===== src/rtl/vga_pkg.sv =====
// Shared VGA timing defaults, derived totals and grid mapping constants.
// Imported by the sync generator and by the ship/grid drawing blocks.
package vga_pkg;

    localparam int CONT_W = 10;

    localparam int H_ATIVO  = 640;
    localparam int H_FRENTE = 16;
    localparam int H_PULSO  = 96;
    localparam int H_TRAS   = 48;

    localparam int V_ATIVO  = 480;
    localparam int V_FRENTE = 10;
    localparam int V_PULSO  = 2;
    localparam int V_TRAS   = 33;

    localparam int DIV_PIXEL = 2;
    localparam int POL_SYNC  = 0;

    localparam int H_TOTAL = H_ATIVO + H_FRENTE + H_PULSO + H_TRAS;
    localparam int V_TOTAL = V_ATIVO + V_FRENTE + V_PULSO + V_TRAS;

    localparam int H_SYNC_INI = H_ATIVO + H_FRENTE;
    localparam int H_SYNC_FIM = H_SYNC_INI + H_PULSO;
    localparam int V_SYNC_INI = V_ATIVO + V_FRENTE;
    localparam int V_SYNC_FIM = V_SYNC_INI + V_PULSO;

    // Grid mapping shared with the ship drawing blocks.
    localparam int CEL_LARGURA  = 54;
    localparam int CEL_ALTURA   = 49;
    localparam int GRADE_ORIGEM = 16;

    typedef logic [CONT_W-1:0] cont_t;

    typedef struct packed {
        logic hsync;
        logic vsync;
        logic area;
        logic inicio;
    } sinc_t;

    function automatic cont_t para_cont(input int v);
        return cont_t'(v);
    endfunction

endpackage


===== src/rtl/vga_divisor_pixel.sv =====
// Pixel-enable divider: div counts 0..DIV_PIXEL-1, pixel_en on the last count.
// Ports: clk, rst_n (async, active-low), pixel_en (combinational from div).
module vga_divisor_pixel #(
    parameter int DIV_PIXEL = 2
) (
    input  logic clk,
    input  logic rst_n,
    output logic pixel_en
);

    localparam int DW = (DIV_PIXEL > 1) ? $clog2(DIV_PIXEL) : 1;
    localparam logic [DW-1:0] ULT = DW'(DIV_PIXEL - 1);

    logic [DW-1:0] div;

    always_ff @(posedge clk or negedge rst_n) begin
        if (!rst_n) begin
            div <= '0;
        end else if (div == ULT) begin
            div <= '0;
        end else begin
            div <= div + 1'b1;
        end
    end

    // Gated by rst_n so a 1-clock divider stays quiet during reset.
    assign pixel_en = rst_n & (div == ULT);

endmodule


===== src/rtl/vga_sincronismo.sv =====
// VGA timing generator: hsync/vsync, linha/coluna, areaAtiva, inicioQuadro.
// Ports: clk, rst_n in; hsync, vsync, areaAtiva, linha, coluna, pixelEn, inicioQuadro out.
module vga_sincronismo #(
    parameter int H_ATIVO   = vga_pkg::H_ATIVO,
    parameter int H_FRENTE  = vga_pkg::H_FRENTE,
    parameter int H_PULSO   = vga_pkg::H_PULSO,
    parameter int H_TRAS    = vga_pkg::H_TRAS,
    parameter int V_ATIVO   = vga_pkg::V_ATIVO,
    parameter int V_FRENTE  = vga_pkg::V_FRENTE,
    parameter int V_PULSO   = vga_pkg::V_PULSO,
    parameter int V_TRAS    = vga_pkg::V_TRAS,
    parameter int DIV_PIXEL = vga_pkg::DIV_PIXEL,
    parameter int POL_SYNC  = vga_pkg::POL_SYNC
) (
    input  logic       clk,
    input  logic       rst_n,
    output logic       hsync,
    output logic       vsync,
    output logic       areaAtiva,
    output logic [9:0] linha,
    output logic [9:0] coluna,
    output logic       pixelEn,
    output logic       inicioQuadro
);

    import vga_pkg::*;

    localparam int TOT_H = H_ATIVO + H_FRENTE + H_PULSO + H_TRAS;
    localparam int TOT_V = V_ATIVO + V_FRENTE + V_PULSO + V_TRAS;

    if (TOT_H - 1 > 1023 || TOT_V - 1 > 1023) begin : g_erro_largura
        $error("vga_sincronismo: totals do not fit 10-bit counters");
    end
    if (DIV_PIXEL < 1) begin : g_erro_div
        $error("vga_sincronismo: DIV_PIXEL must be >= 1");
    end

    localparam cont_t COL_ULT = cont_t'(TOT_H - 1);
    localparam cont_t LIN_ULT = cont_t'(TOT_V - 1);
    localparam cont_t COL_VIS = cont_t'(H_ATIVO);
    localparam cont_t LIN_VIS = cont_t'(V_ATIVO);
    localparam cont_t HS_INI  = cont_t'(H_ATIVO + H_FRENTE);
    localparam cont_t HS_FIM  = cont_t'(H_ATIVO + H_FRENTE + H_PULSO);
    localparam cont_t VS_INI  = cont_t'(V_ATIVO + V_FRENTE);
    localparam cont_t VS_FIM  = cont_t'(V_ATIVO + V_FRENTE + V_PULSO);
    localparam logic  POL     = (POL_SYNC != 0);

    localparam sinc_t SINC_RST = '{
        hsync:  ~POL,
        vsync:  ~POL,
        area:   1'b0,
        inicio: 1'b0
    };

    function automatic sinc_t decodifica(input cont_t c, input cont_t l);
        sinc_t s;
        s.hsync  = (c >= HS_INI && c < HS_FIM) ? POL : ~POL;
        s.vsync  = (l >= VS_INI && l < VS_FIM) ? POL : ~POL;
        s.area   = (c < COL_VIS) && (l < LIN_VIS);
        s.inicio = (c == '0) && (l == '0);
        return s;
    endfunction

    logic  pixel_en;
    cont_t col;
    cont_t lin;
    cont_t col_prox;
    cont_t lin_prox;
    sinc_t sinc;
    sinc_t sinc_prox;

    vga_divisor_pixel #(
        .DIV_PIXEL(DIV_PIXEL)
    ) u_div (
        .clk     (clk),
        .rst_n   (rst_n),
        .pixel_en(pixel_en)
    );

    always_comb begin
        col_prox = col + 1'b1;
        lin_prox = lin;
        if (col == COL_ULT) begin
            col_prox = '0;
            lin_prox = (lin == LIN_ULT) ? '0 : lin + 1'b1;
        end
    end

    // Decodes come from the next counter values so they stay aligned.
    assign sinc_prox = decodifica(col_prox, lin_prox);

    always_ff @(posedge clk or negedge rst_n) begin
        if (!rst_n) begin
            col  <= '0;
            lin  <= '0;
            sinc <= SINC_RST;
        end else if (pixel_en) begin
            col  <= col_prox;
            lin  <= lin_prox;
            sinc <= sinc_prox;
        end
    end

    assign coluna       = col;
    assign linha        = lin;
    assign hsync        = sinc.hsync;
    assign vsync        = sinc.vsync;
    assign areaAtiva    = sinc.area;
    assign inicioQuadro = sinc.inicio;
    assign pixelEn      = pixel_en;

endmodule


===== config.mk =====
export PLATFORM = asap7
export DESIGN_NAME = vga_sincronismo
export DESIGN_NICKNAME = d
export VERILOG_FILES = /design/src/rtl/vga_pkg.sv /design/src/rtl/vga_divisor_pixel.sv /design/src/rtl/vga_sincronismo.sv
export SDC_FILE = /design/constraint.sdc
export NUM_CORES = 1
export LEC_CHECK = 0
export BUFFER_PORTS_ARGS = -buffer_cell BUFx2_ASAP7_75t_R
export CAP_MARGIN = 20
export CORE_MARGIN = 1
export CORE_UTILIZATION = 32
export CORNER = BC
export CTS_CLUSTER_DIAMETER = 5
export DETAILED_ROUTE_END_ITERATION = 10
export PLACE_DENSITY = 0.55
export SLEW_MARGIN = 20
export SYNTH_ARGS = -nofsm -noshare
export SYNTH_HDL_FRONTEND = slang
export SYNTH_HIERARCHICAL = 1
export SYNTH_MINIMUM_KEEP_SIZE = 0
export SYNTH_SLANG_ARGS = --single-unit

===== constraint.sdc =====
# times in ps, capacitances in fF
create_clock -name clk -period 650 [get_ports clk]
set_clock_uncertainty 15 [all_clocks]
set_input_delay 65 -clock clk [delete_from_list [all_inputs] [get_ports clk]]
set_output_delay 65 -clock clk [all_outputs]
set_load 0.5 [all_outputs]

===== asap7_excerpts/config.mk =====
# From asap7/config.mk (excerpt)
# The design's config.mk overrides what is set with ?=.
export DONT_USE_CELLS          = *x1p*_ASAP7* *xp*_ASAP7*
export DONT_USE_CELLS          += SDF* ICG*
export MIN_ROUTING_LAYER       ?= M2
export MIN_CLK_ROUTING_LAYER   ?= M4
export MAX_ROUTING_LAYER       ?= M7

===== asap7_excerpts/tech.lef =====
# From asap7/lef/asap7_tech_1x_201209.lef (excerpt)
LAYER M2
  TYPE ROUTING ;
  DIRECTION HORIZONTAL ;
  WIDTH 0.018 ;
  PITCH 0.045 0.036 ;
END M2
LAYER M3
  TYPE ROUTING ;
  DIRECTION VERTICAL ;
  PITCH 0.036 ;
  WIDTH 0.018 ;
END M3
LAYER M4
  TYPE ROUTING ;
  DIRECTION HORIZONTAL ;
  PITCH 0.048 ;
  WIDTH 0.024 ;
END M4
LAYER M5
  TYPE ROUTING ;
  DIRECTION VERTICAL ;
  PITCH 0.048 ;
  WIDTH 0.024 ;
END M5
LAYER M6
  TYPE ROUTING ;
  DIRECTION HORIZONTAL ;
  PITCH 0.064 ;
  WIDTH 0.032 ;
END M6
LAYER M7
  TYPE ROUTING ;
  DIRECTION VERTICAL ;
  PITCH 0.064 ;
  WIDTH 0.032 ;
  TYPE ROUTING ;
  DIRECTION VERTICAL ;
END M7
# From asap7/lef/asap7sc7p5t_28_R_1x_220121a.lef (excerpt)
SITE asap7sc7p5t
  CLASS CORE ;
  SIZE 0.054 BY 0.270 ;
END asap7sc7p5t

===== asap7_excerpts/setRC.tcl =====
# From asap7/setRC.tcl (excerpt)
# Resistance in kohm and capacitance in fF, per um of wire. Final timing uses extracted values instead.
set_layer_rc -layer M2 -resistance 4.62311E-02 -capacitance 1.84542E-01
set_layer_rc -layer M3 -resistance 3.63251E-02 -capacitance 1.53955E-01
set_layer_rc -layer M4 -resistance 2.03083E-02 -capacitance 1.89434E-01
set_layer_rc -layer M5 -resistance 1.93005E-02 -capacitance 1.71593E-01
set_layer_rc -layer M6 -resistance 1.18619E-02 -capacitance 1.76146E-01
set_layer_rc -layer M7 -resistance 1.25311E-02 -capacitance 1.47030E-01
set_wire_rc -signal -resistance 3.23151E-02 -capacitance 1.73323E-01
set_wire_rc -clock -resistance 5.13971E-02 -capacitance 1.44549E-01

===== asap7_excerpts/cells.lib =====
/* Parts of the Liberty data used for synthesis and timing (excerpt, values as in the source). It
   holds, for a selection of cell families, the type with the most instances after synthesis (run
   1). It also covers part of the worst setup path after synthesis (run 1). Delay tables are given
   for some arcs of that path, cut to the rows and columns near its slews and loads. Of an arc's
   conditions, only those that set its delay on the path are kept. All files have the units and
   conditions of the first. Other cells, attributes and tables are omitted. */
/* asap7/lib/NLDM/asap7sc7p5t_AO_RVT_FF_nldm_211120.lib.gz */
library (asap7sc7p5t_AO_RVT_FF_nldm_211120) {
  delay_model : table_lookup;
  capacitive_load_unit (1,ff);
  leakage_power_unit : "1pW";
  time_unit : "1ps";
  voltage_unit : "1V";
  input_threshold_pct_fall : 50;
  input_threshold_pct_rise : 50;
  nom_temperature : 0;
  nom_voltage : 0.77;
  output_threshold_pct_fall : 50;
  output_threshold_pct_rise : 50;
  slew_lower_threshold_pct_fall : 10;
  slew_lower_threshold_pct_rise : 10;
  slew_upper_threshold_pct_fall : 90;
  slew_upper_threshold_pct_rise : 90;
  operating_conditions (PVT_0P77V_0C) {
    process : 1;
    temperature : 0;
    voltage : 0.77;
  }
  lu_table_template (delay_template_7x7_x1) {
    variable_1 : input_net_transition;
    variable_2 : total_output_net_capacitance;
  }
  cell (AO22x2_ASAP7_75t_R) {
    area : 0.1458;
    pin (Y) {
      direction : output;
      function : "(A1 * A2) + (B1 * B2)";
      max_capacitance : 92.16;
      timing () {
        related_pin : "B2";
        timing_sense : positive_unate;
        timing_type : combinational;
        when : "(!A1 * A2 * B1)";
        cell_rise (delay_template_7x7_x1) {
          index_1 ("10, 20, 40");
          index_2 ("1.44, 2.88");
          values ( \
            "17.3165, 20.0284", \
            "20.0527, 22.6834", \
            "24.0142, 26.7126" \
          );
        }
      }
    }
    pin (A1) {
      direction : input;
      capacitance : 0.572704;
    }
    pin (A2) {
      direction : input;
      capacitance : 0.622443;
    }
    pin (B1) {
      direction : input;
      capacitance : 0.609381;
    }
    pin (B2) {
      direction : input;
      capacitance : 0.648766;
    }
  }
}
/* asap7/lib/NLDM/asap7sc7p5t_INVBUF_RVT_FF_nldm_220122.lib.gz */
library (asap7sc7p5t_INVBUF_RVT_FF_nldm_211120) {
  cell (INVx1_ASAP7_75t_R) {
    area : 0.04374;
    leakage_power () {
      value : 32.6162;
    }
    pin (Y) {
      direction : output;
      function : "!A";
      max_capacitance : 46.08;
    }
    pin (A) {
      direction : input;
      capacitance : 0.683716;
    }
  }
}
/* asap7/lib/NLDM/asap7sc7p5t_SIMPLE_RVT_FF_nldm_211120.lib.gz */
library (asap7sc7p5t_SIMPLE_RVT_FF_nldm_250407) {
  lu_table_template (delay_template_7x7) {
    variable_1 : input_net_transition;
    variable_2 : total_output_net_capacitance;
  }
  cell (AND4x1_ASAP7_75t_R) {
    area : 0.10206;
    pin (Y) {
      direction : output;
      function : "(A * B * C * D)";
      max_capacitance : 46.08;
      timing () {
        related_pin : "D";
        timing_sense : positive_unate;
        timing_type : combinational;
        cell_rise (delay_template_7x7) {
          index_1 ("5, 10");
          index_2 ("0.72, 1.44, 2.88");
          values ( \
            "21.5407, 24.4278, 29.2699", \
            "22.1376, 25.022, 29.858" \
          );
        }
      }
    }
    pin (A) {
      direction : input;
      capacitance : 0.65759;
    }
    pin (B) {
      direction : input;
      capacitance : 0.613859;
    }
    pin (C) {
      direction : input;
      capacitance : 0.612111;
    }
    pin (D) {
      direction : input;
      capacitance : 0.630056;
    }
  }
  cell (AND5x1_ASAP7_75t_R) {
    area : 0.11664;
    pin (Y) {
      direction : output;
      function : "(A * B * C * D * E)";
      max_capacitance : 368.64;
      timing () {
        related_pin : "D";
        timing_sense : positive_unate;
        timing_type : combinational;
        cell_rise (delay_template_7x7) {
          index_1 ("5, 10");
          index_2 ("5.76, 11.52");
          values ( \
            "42.9185, 58.836", \
            "43.6827, 59.6158" \
          );
        }
      }
    }
    pin (A) {
      direction : input;
      capacitance : 0.565781;
    }
    pin (B) {
      direction : input;
      capacitance : 0.521039;
    }
    pin (C) {
      direction : input;
      capacitance : 0.519626;
    }
    pin (D) {
      direction : input;
      capacitance : 0.519304;
    }
    pin (E) {
      direction : input;
      capacitance : 0.560405;
    }
  }
  cell (OR3x1_ASAP7_75t_R) {
    area : 0.08748;
    cell_leakage_power : 72.8067;
    leakage_power () {
      value : 72.8067;
    }
    pin (Y) {
      direction : output;
      function : "(A) + (B) + (C)";
      max_capacitance : 46.08;
    }
    pin (A) {
      direction : input;
      capacitance : 0.653695;
    }
    pin (B) {
      direction : input;
      capacitance : 0.613187;
    }
    pin (C) {
      direction : input;
      capacitance : 0.646268;
    }
  }
  cell (OR4x2_ASAP7_75t_R) {
    area : 0.11664;
    pin (Y) {
      direction : output;
      function : "(A) + (B) + (C) + (D)";
      max_capacitance : 92.16;
      timing () {
        related_pin : "A";
        timing_sense : positive_unate;
        timing_type : combinational;
        cell_fall (delay_template_7x7) {
          index_1 ("20, 40, 80");
          index_2 ("1.44, 2.88, 5.76");
          values ( \
            "31.5545, 34.8224, 40.0703", \
            "37.1811, 40.4556, 45.665", \
            "45.9979, 49.3401, 54.6352" \
          );
        }
      }
    }
    pin (A) {
      direction : input;
      capacitance : 0.656953;
    }
    pin (B) {
      direction : input;
      capacitance : 0.61397;
    }
    pin (C) {
      direction : input;
      capacitance : 0.611683;
    }
    pin (D) {
      direction : input;
      capacitance : 0.629715;
    }
  }
  cell (OR5x2_ASAP7_75t_R) {
    area : 0.13122;
    pin (Y) {
      direction : output;
      function : "(A) + (B) + (C) + (D) + (E)";
      max_capacitance : 92.16;
      timing () {
        related_pin : "E";
        timing_sense : positive_unate;
        timing_type : combinational;
        cell_fall (delay_template_7x7) {
          index_1 ("10, 20, 40, 80");
          index_2 ("2.88, 5.76");
          values ( \
            "43.2119, 48.9314", \
            "44.6497, 50.3752", \
            "47.094, 52.8211", \
            "50.6032, 56.4196" \
          );
        }
      }
    }
    pin (A) {
      direction : input;
      capacitance : 0.567263;
    }
    pin (B) {
      direction : input;
      capacitance : 0.522543;
    }
    pin (C) {
      direction : input;
      capacitance : 0.520554;
    }
    pin (D) {
      direction : input;
      capacitance : 0.52043;
    }
    pin (E) {
      direction : input;
      capacitance : 0.562403;
    }
  }
  cell (XNOR2x2_ASAP7_75t_R) {
    area : 0.16038;
    cell_leakage_power : 154.365;
    leakage_power () {
      value : 154.365;
    }
    pin (Y) {
      direction : output;
      function : "(A * B) + (!A * !B)";
      max_capacitance : 92.16;
      timing () {
        related_pin : "B";
        timing_sense : non_unate;
        timing_type : combinational;
        cell_rise (delay_template_7x7) {
          index_1 ("20, 40");
          index_2 ("1.44, 2.88");
          values ( \
            "24.3823, 26.647", \
            "27.984, 30.251" \
          );
        }
      }
    }
    pin (A) {
      direction : input;
      capacitance : 1.08224;
    }
    pin (B) {
      direction : input;
      capacitance : 1.01434;
    }
  }
}
/* asap7/lib/NLDM/asap7sc7p5t_SEQ_RVT_FF_nldm_220123.lib */
library (asap7sc7p5t_SEQ_RVT_FF_nldm_220123) {
  lu_table_template (delay_template_7x7) {
    variable_1 : input_net_transition;
    variable_2 : total_output_net_capacitance;
  }
  cell (DFFASRHQNx1_ASAP7_75t_R) {
    area : 0.37908;
    leakage_power () {
      value : 190.671;
    }
    pin (QN) {
      direction : output;
      function : "IQN";
      max_capacitance : 46.08;
      timing () {
        related_pin : "CLK";
        timing_sense : non_unate;
        timing_type : rising_edge;
        cell_fall (delay_template_7x7) {
          index_1 ("5, 10, 20");
          index_2 ("2.88, 5.76, 11.52");
          values ( \
            "46.7566, 56.3899, 71.9257", \
            "48.2945, 57.9249, 73.4601", \
            "51.0991, 60.73, 76.2625" \
          );
        }
      }
    }
    pin (CLK) {
      direction : input;
      capacitance : 0.503152;
    }
    pin (D) {
      direction : input;
      capacitance : 0.623429;
    }
    pin (RESETN) {
      direction : input;
      capacitance : 0.802909;
    }
    pin (SETN) {
      direction : input;
      capacitance : 1.16446;
    }
    ff (IQN,IQNN) {
      clear : "!SETN";
      clocked_on : "CLK";
      next_state : "!D";
      preset : "!RESETN";
    }
  }
}

# Yosys cells after proc, flatten, opt, wreduce, memory -nomap -nowiden
# Cells that the tools add are included.
[classes]
n_addsub = 3
magnitude_cmp = 6
eq_ne = 2
n_mux = 6
bitwise_logic = 1
reduce_logical = 6
[ops]
columns = ["cell", "count"]
rows = [
  ["$mux W10", 3],
  ["$add A10 B1 Y10 const B", 2],
  ["$eq A10 B10 Y1 const B", 2],
  ["$logic_not A10 Y1", 2],
  ["$lt A10 B10 Y1 const B", 2],
  ["$lt A10 B9 Y1 const B", 2],
  ["$ge A10 B10 Y1 const B", 1],
  ["$ge A10 B9 Y1 const B", 1],
  ["$logic_and A1 B1 Y1", 4],
  ["$mux W1", 3],
  ["$add A1 B1 Y1 const B", 1],
  ["$and A1 B1 Y1", 1],
]
[totals]
register_bits = 25
inputBits = 2

# Longest topological paths before layout
# Gate-level depths: netlist (run 1).
[depth]
depth_word = 6
mapped_depth = 8
mapped_depth_nobuf = 8

# By module
# Netlist (run 1), hierarchy kept.
[modules_own_cells]
columns = ["mod", "n_inst", "cells_each", "area_each_um2"]
rows = [
  ["vga_sincronismo", 1, 178, 24.028],
  ["vga_divisor_pixel", 1, 4, 0.627],
]

# Worst setup path before layout (run 1)
# OpenSTA, ideal clock, no wires.
[synth_timing]
path_type = "register to register"
from = "reg col[4], in the netlist coluna[4]"
to = "reg sinc, in the netlist inicioQuadro"
setup_time_ps = 14.7
t_arrival_ps = 234.2
required_ps = 620.3
path_slack_ps = 386.1
stages_incl_launch_ff = 7
path_buffers = 0
path_cell_list = "DFFASRHQNx1 > OR5x2 > OR4x2 > XNOR2x2 > AND4x1 > AND5x1 > AO22x2"
[synth_between]
elab_chain_cells = 4
word_cells_on_any_way = 7
classes_between = "add/sub (1); eq/ne (1); mux (2); reduce/logical (3)"
[synth_lines]
columns = ["item", "line_no", "source"]
rows = [
  ["start, declared", "vga_sincronismo.sv:65", "cont_t col;"],
  ["start signal, assigned", "vga_sincronismo.sv:98", "col <= col_prox;"],
  ["$add A10 B1 Y10 or $eq A10 B10 Y1 (tied branches)", "vga_sincronismo.sv:81, vga_sincronismo.sv:83", ""],
  ["$mux W10", "vga_sincronismo.sv:83", "if (col == COL_ULT) begin"],
  ["$logic_not A10 Y1", "vga_sincronismo.sv:60", "s.inicio = (c == '0) && (l == '0);"],
  ["$logic_and A1 B1 Y1 *", "vga_sincronismo.sv:60", ""],
  ["end signal, assigned", "vga_sincronismo.sv:100", "sinc <= sinc_prox;"],
  ["end, declared", "vga_sincronismo.sv:69", "sinc_t sinc;"],
]
# Mark *: on every way between the ends. The rest lies on a longest branch, timed or not.
# A chain may end at the register's enable or synchronous reset.

# Final worst setup path (run 1)
[layout_timing]
from = "in rst_n"
to = "reg sinc, in the netlist inicioQuadro"
[layout_between]
elab_chain_cells = 1
[layout_lines]
columns = ["item", "line_no", "source"]
rows = [
  ["start, declared", "vga_sincronismo.sv:16", "input logic rst_n,"],
  ["$and A1 B1 Y1", "vga_divisor_pixel.sv:27", "assign pixel_en = rst_n & (div == ULT);"],
]
# Every way passes these cells.

# Use of the excerpt's cells after synthesis (run 1)
[synth_cell_usage]
columns = ["cell_type", "count", "area_um2"]
rows = [
  ["INVx1", 27, 1.181],
  ["DFFASRHQNx1", 25, 9.477],
  ["OR3x1", 14, 1.225],
  ["XNOR2x2", 12, 1.925],
  ["AND4x1", 8, 0.816],
  ["AND5x1", 2, 0.233],
  ["AO22x2", 1, 0.146],
  ["OR5x2", 1, 0.131],
  ["OR4x2", 1, 0.117],
  ["other types (24)", 91, 9.404],
  ["total", 182, 24.655],
]

# Worst setup path after synthesis (run 1), arc by arc
# OpenSTA, ideal clock, no wires.
[synth_launch]
path_type = "register to register"
launch_clk_at_ps = 0.0
[synth_arcs]
columns = ["cell_type", "pins", "edges", "input_transition_ps", "load_fF", "arc_delay_ps"]
rows = [
  ["DFFASRHQNx1", "CLK to QN", "rise to fall", 0.0, 5.16, 52.8],
  ["OR5x2", "E to Y", "fall to fall", 37.6, 5.05, 51.1],
  ["OR4x2", "A to Y", "fall to fall", 23.8, 5.20, 40.1],
  ["XNOR2x2", "B to Y", "fall to rise", 22.0, 0.63, 23.5],
  ["AND4x1", "D to Y", "rise to rise", 6.7, 0.52, 20.9],
  ["AND5x1", "D to Y", "rise to rise", 9.2, 0.65, 29.4],
  ["AO22x2", "B2 to Y", "rise to rise", 12.0, 0.62, 16.3],
]
[synth_path_end]
t_arrival_ps = 234.2
required_ps = 620.3
path_slack_ps = 386.1

==> results of run 1 <==
## cell usage after synthesis (4+ instances only)
cell type and count:
INVx1 27, DFFASRHQNx1 25, OR3x1 14, XNOR2x2 12, OA21x2 11, OR4x1 10, AND4x1 8, BUFx2 8
AO21x1 7, OR2x2 7, AND2x2 6, NAND2x1 6, NOR2x1 6, NOR3x1 4, OAI21x1 4, XNOR2x1 4
## final timing paths
path | cells past startpoint | slack [ps] | start | endpoint
worst min register to register | 0 | 18 | u_div/div | u_div/div
worst max register to register | 6 | 348 | coluna[4] | inicioQuadro
worst max-delay path | 8 | 346 | rst_n | inicioQuadro
max in group asynchronous | 1 | 556 | rst_n | vsync
worst min-delay path | 0 | 18 | u_div/div | u_div/div
min in group asynchronous | 1 | 20 | rst_n | coluna[3]
## worst register-to-register path, delay by kind of cell (launching register included)
family | cells | stage delay [ps]
AO/OA/AOI/OAI | 1 | 17
AND/OR/NAND/NOR | 4 | 173
flip-flops | 1 | 63
XOR/XNOR | 1 | 25
## area by class of cell
type                    count  share of cell area [%]
clock buffers               4                    1.56
inverters                  28                    4.26
multi-input cells         117                    44.9
flip-flops and latches     25                    32.6
well taps                  64                    6.42
tie cells                  25                    3.76
repair buffers             26                    6.52
## per-stage QoR
step                      power [mW]  worst slack [ps]  instances  utilization [%]
after floorplan                0.154               386        205                -
after global placement         0.172               309        285             37.8
after detailed placement       0.172               304        285             37.8
after CTS                      0.207               345        289             38.4
after global routing           0.213               338        289             38.4
final                          0.205               346        289             38.4
## cells in the final DEF (no fill, tap or decap), types with 2 or more instances in the layout
| cell type | netlist | layout |
|---|---|---|
| BUFx2 | 8 | 29 |
| INVx1 | 27 | 27 |
| DFFASRHQNx1 | 25 | 25 |
| TIEHIx1 | 2 | 25 |
| OR3x1 | 14 | 14 |
| XNOR2x2 | 12 | 12 |
| OA21x2 | 11 | 11 |
| OR4x1 | 10 | 10 |
| AND4x1 | 8 | 8 |
| OR2x2 | 7 | 7 |
| AO21x1 | 7 | 7 |
| NOR2x1 | 6 | 6 |
| AND2x2 | 6 | 6 |
| NAND2x1 | 6 | 6 |
| NOR3x1 | 4 | 4 |
| OAI21x1 | 4 | 4 |
| XNOR2x1 | 4 | 4 |
| NAND3x1 | 2 | 2 |
| AND5x1 | 2 | 2 |
| AOI21x1 | 2 | 2 |
| AND3x1 | 2 | 2 |
| AOI22x1 | 2 | 2 |
## sequential cells by signal (all words and copies together), names as in the netlist
| register | count |
|---|---|
| inicioQuadro | 1 |
| vsync | 1 |
| coluna | 10 |
| hsync | 1 |
| areaAtiva | 1 |
| linha | 10 |
| u_div/div | 1 |
## power breakdown
| group | internal [mW] | switching [mW] |
|---|---|---|
| logic | 0.0466 | 0.0395 |
| registers | 0.0658 | 0.0178 |
| clock network | 0.0168 | 0.0185 |
| total | 0.129 | 0.0758 |
## layer usage
metal / GRT usage (%) / vias to the layer above
M6: 0 / 0
M3: 9.85 / 87
M5: 1.74 / 0
M4: 1.68 / 17
M2: 11.8 / 991
M1: - / 668
M7: 0 / -
## logic make-up after synthesis
group	share of synthesized area, %
compound gates	12.7
flops	38.4
simple gates	29.5
xor+xnor	10.6
other cells	0.355
buf+inv	8.34
==> flow_metrics.tcl, run 1 <==
set metrics [dict create \
    finalMaxSlewViolations 0 \
    slowest_stage "INVx1" \
    status "complete, no violations" \
    relSlewSlack_pct 72.4 \
    fin_nets 228 \
    holdCritPathClass "flop to flop" \
    yosys_warnings 33 \
    syn_inst 182 \
    htreeDepth 1 \
    vias 1763 \
    hold_buffers 0 \
    drive_above_1_share_pct 32.0 \
    critPathMaxStageDelay_ps 42 \
    ys_seq_area_share_pct 38.4 \
    clk_pin_slew_ps 32 \
    cts_root_buf "BUFx2" \
    core-area_um2 75.6 \
    critical_path.top_delay_family "simple AND/OR/NAND/NOR gates" \
    postSynthAreaPerCell_um2 0.135 \
    yosys_register_bits 25 \
    cts_tree "built" \
    cts_buffers 3 \
    crit_chain "BUFx2, AND2x4, INVx1, OR4x1, NOR2x1, AND4x1, AND5x1, AO22x2" \
    finalSetupViolCount 0 \
    postRouteAntennaNets 0 \
    worstSetupEndpointType "flop" \
    synth_flop_cell "DFFASRHQNx1" \
    clock-sinks 25 \
    place.gp.congestion 0.546 \
    die_x_um 10.8 \
    placed_cell_area_um2 28.6 \
    synth.top_cell.area_share_pct 38.4 \
    wirelength_um 469 \
    cp.required_ps 659 \
    power_density_nw_per_um2 7060 \
    cts_resized 0 \
    cts_setup_buffers 0 \
    yosysTopAreaCell "DFFASRHQNx1" \
    cts_max_path_buffers 2 \
    drt_first_pass_iters 2 \
    fin_area_um2 29.1 \
    m4_length_um 40 \
    hpwl_um 357 \
    diodes 0 \
    p_leak_nw 15.6 \
    fp.dieH_um 10.8 \
    ys_async_sr_fraction_pct 100 \
    io_buffer_count 26 \
    syn_area_um2 24.7 \
    start_util_pct 32.6 \
    worstSetupPathType "primary input to flop" \
    multiInputGateArea_um2 13.0 \
    final.period_utilization_pct 46.8 \
    clk_latency_ps 38 \
    pin_count 27 \
    finalHoldViolations 0 \
    grt_pass1_vias 1563 \
    synth_cell_types 33 \
    wl_m2_um 191 \
    routedWlPerCell_um 1.62 \
    grt_first_pass_wirelength_um 750 \
    irDropWorstVdd_mv 1.43 \
    wl_m3_um 219 \
    top_layer_used "M5" \
    rsz0062_at_grt "false" \
    regArea_um2 9.48 \
    worst_pin_slew_ps 88.3 \
    die_area_um2 116 \
    rows 32 \
    area.growth.synth_to_final_pct 17.9 \
    grtUsageTotal_pct 5.13 \
    fin_crit_ps 304 \
    grt_overflow 0 \
    critPathArrivalTime_ps 314 \
    n_fill_cell 420 \
    tns_ps 0 \
    cp-start-kind "primary input" \
    clock.fmax_mhz 3290 \
    viasPerCell 6.10 \
    fin_hold_ws_ps 17.8 \
    max-cap-violations 0 \
    crit_buf_inv 2 \
    drcViolationCount 0 \
    drt_iter0_markers 44 \
    synth_area_leaders "DFFASRHQNx1 (38%), XNOR2x2 (7.8%), OR3x1 (5.0%)" \
    crit_fanout 26 \
    grt_max_degree 27 \
]
Power figures use the tool's default switching activity.
==> run 2: changes to the inputs <==
- clock period: 650 -> 280 ps (I/O delays scaled with it)
==> run 2 against run 1 <==
  * Sequential share of layout area decreased by 1.6 points
  * Wire length is 6.4% higher
  * Largest cell class unchanged
  * Worst setup slack worse by 330 ps
  * Power is 140% higher
  * Final cell count grew 6.6%
  * Global-route usage rose by 0.31 points
  * First-iteration DRC count fell by 61%
  * Register-to-register slack lost 330 ps
  * Combinational power grew to 2.9 times the previous value
==> flow_metrics.tcl, run 2 (synthesis gave the netlist of run 1 again) <==
set metrics [dict create \
    p_leak_nw 17.2 \
    drt_first_pass_iters 2 \
    cp_num_cells 7 \
    slowest_stage "DFFASRHQNx1" \
    tns_ps 0 \
    grt_overflow 0 \
    layout.cells.most_common "BUFx2" \
    relSlewSlack_pct 77.5 \
    final_cell_mix "BUFx2 (32), INVx1 (27), DFFASRHQNx1 (25), TIEHIx1 (25), BUFx3 (17)" \
    grt_first_pass_wirelength_um 790 \
    multiInputGateArea_um2 13.0 \
    cts_resized 0 \
    worstSetupPathType "flop to flop" \
    grt_pass1_vias 1640 \
    grt_max_degree 26 \
    fin_area_um2 30.5 \
    wirelength_um 499 \
    placed_cell_area_um2 30.1 \
    vias 1811 \
    hpwl_um 389 \
    core-area_um2 75.6 \
    r2r_cells 7 \
    clock-sinks 25 \
    crit_path_end "inicioQuadro" \
    critPathArrivalTime_ps 276 \
    cp-start-kind "flop" \
    critPathLaunch "coluna[2]" \
    total_power_uw 487 \
    finalHoldViolations 0 \
    final.period_utilization_pct 94.8 \
    drt_iter0_markers 17 \
    place.gp.congestion 0.546 \
    p_sw_share_pct 37.2 \
    diodes 0 \
    crit_buf_inv 1 \
    viasPerCell 5.88 \
    critPathMaxStageDelay_ps 53 \
    fin_nets 247 \
    max-cap-violations 0 \
    clk_pin_slew_ps 31 \
    p_int_uw 306 \
    worstSetupEndpointType "flop" \
    htreeDepth 1 \
    pin_count 27 \
    die_x_um 10.8 \
    fin_hold_ws_ps 7.61 \
    critical_path.top_delay_family "simple AND/OR/NAND/NOR gates" \
    postRouteAntennaNets 0 \
    clk_latency_ps 37 \
    r2r_end "inicioQuadro" \
    crit_chain "OR5x2, BUFx3, OR3x1, NAND2x1, AND4x1, AND5x1, AO22x2" \
    finalSetupViolCount 0 \
    power_density_nw_per_um2 16000 \
    r2r-start "coluna[2]" \
    holdCritPathClass "primary input to asynchronous set/reset pin" \
    cts_root_buf "BUFx2" \
    rows 32 \
    status "complete, no violations" \
    routedWlPerCell_um 1.62 \
    worst_pin_slew_ps 72.0 \
    cts_max_path_buffers 2 \
    n_fill_cell 418 \
    fp.dieH_um 10.8 \
    p_sw_uw 181 \
    area.growth.synth_to_final_pct 23.8 \
    rsz0062_at_grt "false" \
    die_area_um2 116 \
    clockPowerShare_pct 12.4 \
    seq_power_share_pct 35.8 \
    finalMaxSlewViolations 0 \
    regArea_um2 9.48 \
    cts_buffers 3 \
    crit_fanout 10 \
    drcViolationCount 0 \
    cts_tree "built" \
    irDropWorstVdd_mv 3.34 \
    io_buffer_count 26 \
    fin_crit_ps 265 \
    combPwrFrac_pct 51.7 \
    clock.fmax_mhz 3770 \
    r2r_slack_ps 15 \
    drive_above_1_share_pct 37.3 \
    start_util_pct 32.6 \
    cp.required_ps 291 \
    grtUsageTotal_pct 5.44 \
]
[run 2: cell types whose count changed in the layout (fill, tap and decap cells not counted), sizes merged]
cell,delta
BUF,+19
[run 2: layer usage]
layer / track usage (%) / vias up / wire, um
M7: 0 / - / 0
M6: 0 / 0 / 0
M5: 1.52 / 0 / 13
M4: 1.46 / 14 / 38
M3: 10.6 / 82 / 233
M2: 12.9 / 1009 / 214
M1: - / 706 / -
[run 2: how the worst min path moves through the flow]
stage	startpoint	end	slack [ps]	cells past startpoint
floorplan	rst_n	hsync	-13	0
global placement	u_div/div	u_div/div	18	0
detailed placement	u_div/div	u_div/div	19	0
CTS	rst_n	u_div/div	0.4	3
global route	rst_n	u_div/div	7	4
finish	rst_n	u_div/div	8	4
[run 2: what timing repair did]
action / 4_1_cts / 5_1_grt
hold buffers: 1 / 1
endpoints found under the hold margin: 25 / 7
setup buffers: 0 / 0
[run 2: metrics by stage]
stage	setup slack, ps	util (%)	std cells
floorplan	16.1	-	205
finish	14.5	40.4	308
global placement	22.1	39.8	302
detailed placement	19.9	39.8	302
global route	10.6	40.4	308
CTS	14.8	40.3	307
[run 2: final cells by class]
class | count | share of cell area [%]
clock buffer | 4 | 0.955
tap | 64 | 6.11
tie | 25 | 3.58
inverter | 28 | 4.06
multi-input combinational | 117 | 42.7
timing repair buffer | 45 | 11.6
sequential | 25 | 31.0
[run 2: worst reg2reg max path, stage delays in order, from the launching register on]
cell,delay [ps]
DFFASRHQNx1,53
OR5x2,51
BUFx3,27
OR3x1,29
NAND2x1,12
AND4x1,21
AND5x1,30
AO22x2,17
[run 2: power by group through the flow]
stage | combinational (mW) | clock (mW) | sequential, mW
6_report | 0.252 | 0.0606 | 0.175
5_1_grt | 0.264 | 0.0653 | 0.176
4_1_cts | 0.253 | 0.0633 | 0.175
3_5_place_dp | 0.252 | 0 | 0.178
3_3_place_gp | 0.251 | 0 | 0.178
2_1_floorplan | 0.169 | 0 | 0.188
==> run 3: changes to the inputs <==
- clock period: 280 -> 270 ps (I/O delays scaled with it)
==> run 3 against run 2 <==
  * Worst setup slack worse by 3.2 ps
  * Flip-flop and latch count did not move
  * Final cell count rose by 0.97%
  * Sequential power up 3%
  * Fmax increased by 2.6%
  * Die area stayed put
  * Clock power is 7.4% higher
  * Largest cell class unchanged
==> flow_metrics.tcl, run 3 (synthesis gave the netlist of run 1 again) <==
set metrics [dict create \
    status "complete, no violations" \
    drt_iter0_markers 35 \
    clock.fmax_mhz 3870 \
    drive_above_1_share_pct 38.1 \
    hold_buffers 2 \
    start_util_pct 32.6 \
    place.gp.congestion 0.546 \
    fp.dieH_um 10.8 \
    tns_ps 0 \
    cp-start-kind "flop" \
    drcViolationCount 0 \
    routedWlPerCell_um 1.64 \
    grt_first_pass_wirelength_um 839 \
    htreeDepth 1 \
    cts_root_buf "BUFx2" \
    clock-sinks 25 \
    diodes 0 \
    layout.cells.most_common "BUFx2" \
    drt_first_pass_iters 2 \
    final.period_utilization_pct 95.8 \
    fin_area_um2 30.8 \
    area.growth.synth_to_final_pct 24.9 \
    cts_tree "built" \
    p_leak_nw 17.5 \
    power_density_nw_per_um2 16600 \
    wirelength_um 510 \
    cp.required_ps 281 \
    critical_path.top_delay_family "simple AND/OR/NAND/NOR gates" \
    viasPerCell 6.01 \
    dp_slack_ps 16.0 \
    die_area_um2 116 \
    grtUsageTotal_pct 5.79 \
    final_cell_mix "BUFx2 (32), INVx1 (27), DFFASRHQNx1 (25), TIEHIx1 (25), BUFx3 (20)" \
    fin_ws_ps 11.4 \
    grt_pass1_vias 1793 \
    postRouteAntennaNets 0 \
    clk_latency_ps 38 \
    cts_setup_buffers 0 \
    n_fill_cell 428 \
    irDropWorstVdd_mv 3.71 \
    worstSetupPathType "flop to flop" \
    crit_chain "OR5x2, BUFx3, OR3x1, NAND2x1, AND4x1, AND5x1, AO22x2" \
    finalMaxSlewViolations 0 \
    relSlewSlack_pct 79.2 \
    die_x_um 10.8 \
    cts_max_path_buffers 2 \
    multiInputGateArea_um2 13.0 \
    grt_max_degree 26 \
    rows 32 \
    crit_fanout 10 \
    holdCritPathClass "primary input to asynchronous set/reset pin" \
    worstSetupEndpointType "flop" \
    finalSetupViolCount 0 \
    cts_buffers 3 \
    placed_cell_area_um2 30.4 \
    worst_pin_slew_ps 66.6 \
    fin_crit_ps 259 \
    finalHoldViolations 0 \
    rsz0062_at_grt "false" \
    grt_overflow 0 \
    fin_nets 250 \
    hpwl_um 387 \
    pin_count 27 \
    slowest_stage "OR5x2" \
    crit_buf_inv 1 \
    cts_resized 0 \
    critPathArrivalTime_ps 270 \
    clk_pin_slew_ps 32 \
    max-cap-violations 0 \
    io_buffer_count 26 \
    core-area_um2 75.6 \
    regArea_um2 9.48 \
    vias 1870 \
    critPathMaxStageDelay_ps 50 \
]
[run 3: changes by cell type in the layout (fill, tap and decap cells not counted)]
cell   before  now
BUFx3      17   20
[run 3: tightest hold or removal path: stages]
cell   delay, ps
BUFx2         10
BUFx2         12
BUFx2         12
BUFx3         28
[run 3: through the flow]
| step | power (mW) | cells | hold slack, ps | utilization (%) |
|---|---|---|---|---|
| after floorplan | 0.370 | 205 | -13.8 | - |
| after global placement | 0.450 | 305 | 17.8 | 40.2 |
| after detailed placement | 0.451 | 305 | 18.1 | 40.2 |
| after CTS | 0.513 | 311 | 11.0 | 40.7 |
| after global routing | 0.531 | 311 | 11.0 | 40.7 |
| final | 0.511 | 311 | 9.07 | 40.7 |
[run 3: per-layer routing]
metal | part of all wire, % | GRT usage (%) | up-vias | routed length, um
M7 | 0 | 0 | - | 0
M1 | - | - | 713 | -
M5 | 2.7 | 1.59 | 0 | 14
M4 | 8.6 | 1.64 | 17 | 44
M6 | 0 | 0 | 0 | 0
M2 | 41 | 13.8 | 1039 | 209
M3 | 47 | 11.3 | 101 | 241
[run 3: area by class of cell]
cell class                 count  area share (%)
tie                           25            3.55
tap                           64            6.06
timing repair buffer          48            12.3
clock buffer                   4           0.947
inverter                      28            4.02
multi-input combinational    117            42.3
sequential                    25            30.8
[run 3: final timing paths]
check / from / endpoint / slack [ps] / cells after the start
setup reg to reg: coluna[3] / inicioQuadro / 11 / 7
min in group clk: u_div/div / u_div/div / 18 / 0
hold / removal: rst_n / u_div/div / 9 / 4
hold reg to reg: u_div/div / u_div/div / 18 / 0
setup / recovery: coluna[3] / inicioQuadro / 11 / 7
max in group asynchronous: rst_n / vsync / 194 / 4
[run 3: power breakdown]
part / leakage [nW] / switching, mW / internal, mW / total (mW)
clock network: 0.174 / 0.0451 / 0.0200 / 0.0651
logic: 14.4 / 0.125 / 0.141 / 0.266
registers: 2.91 / 0.0216 / 0.158 / 0.180
total: 17.5 / 0.192 / 0.320 / 0.511
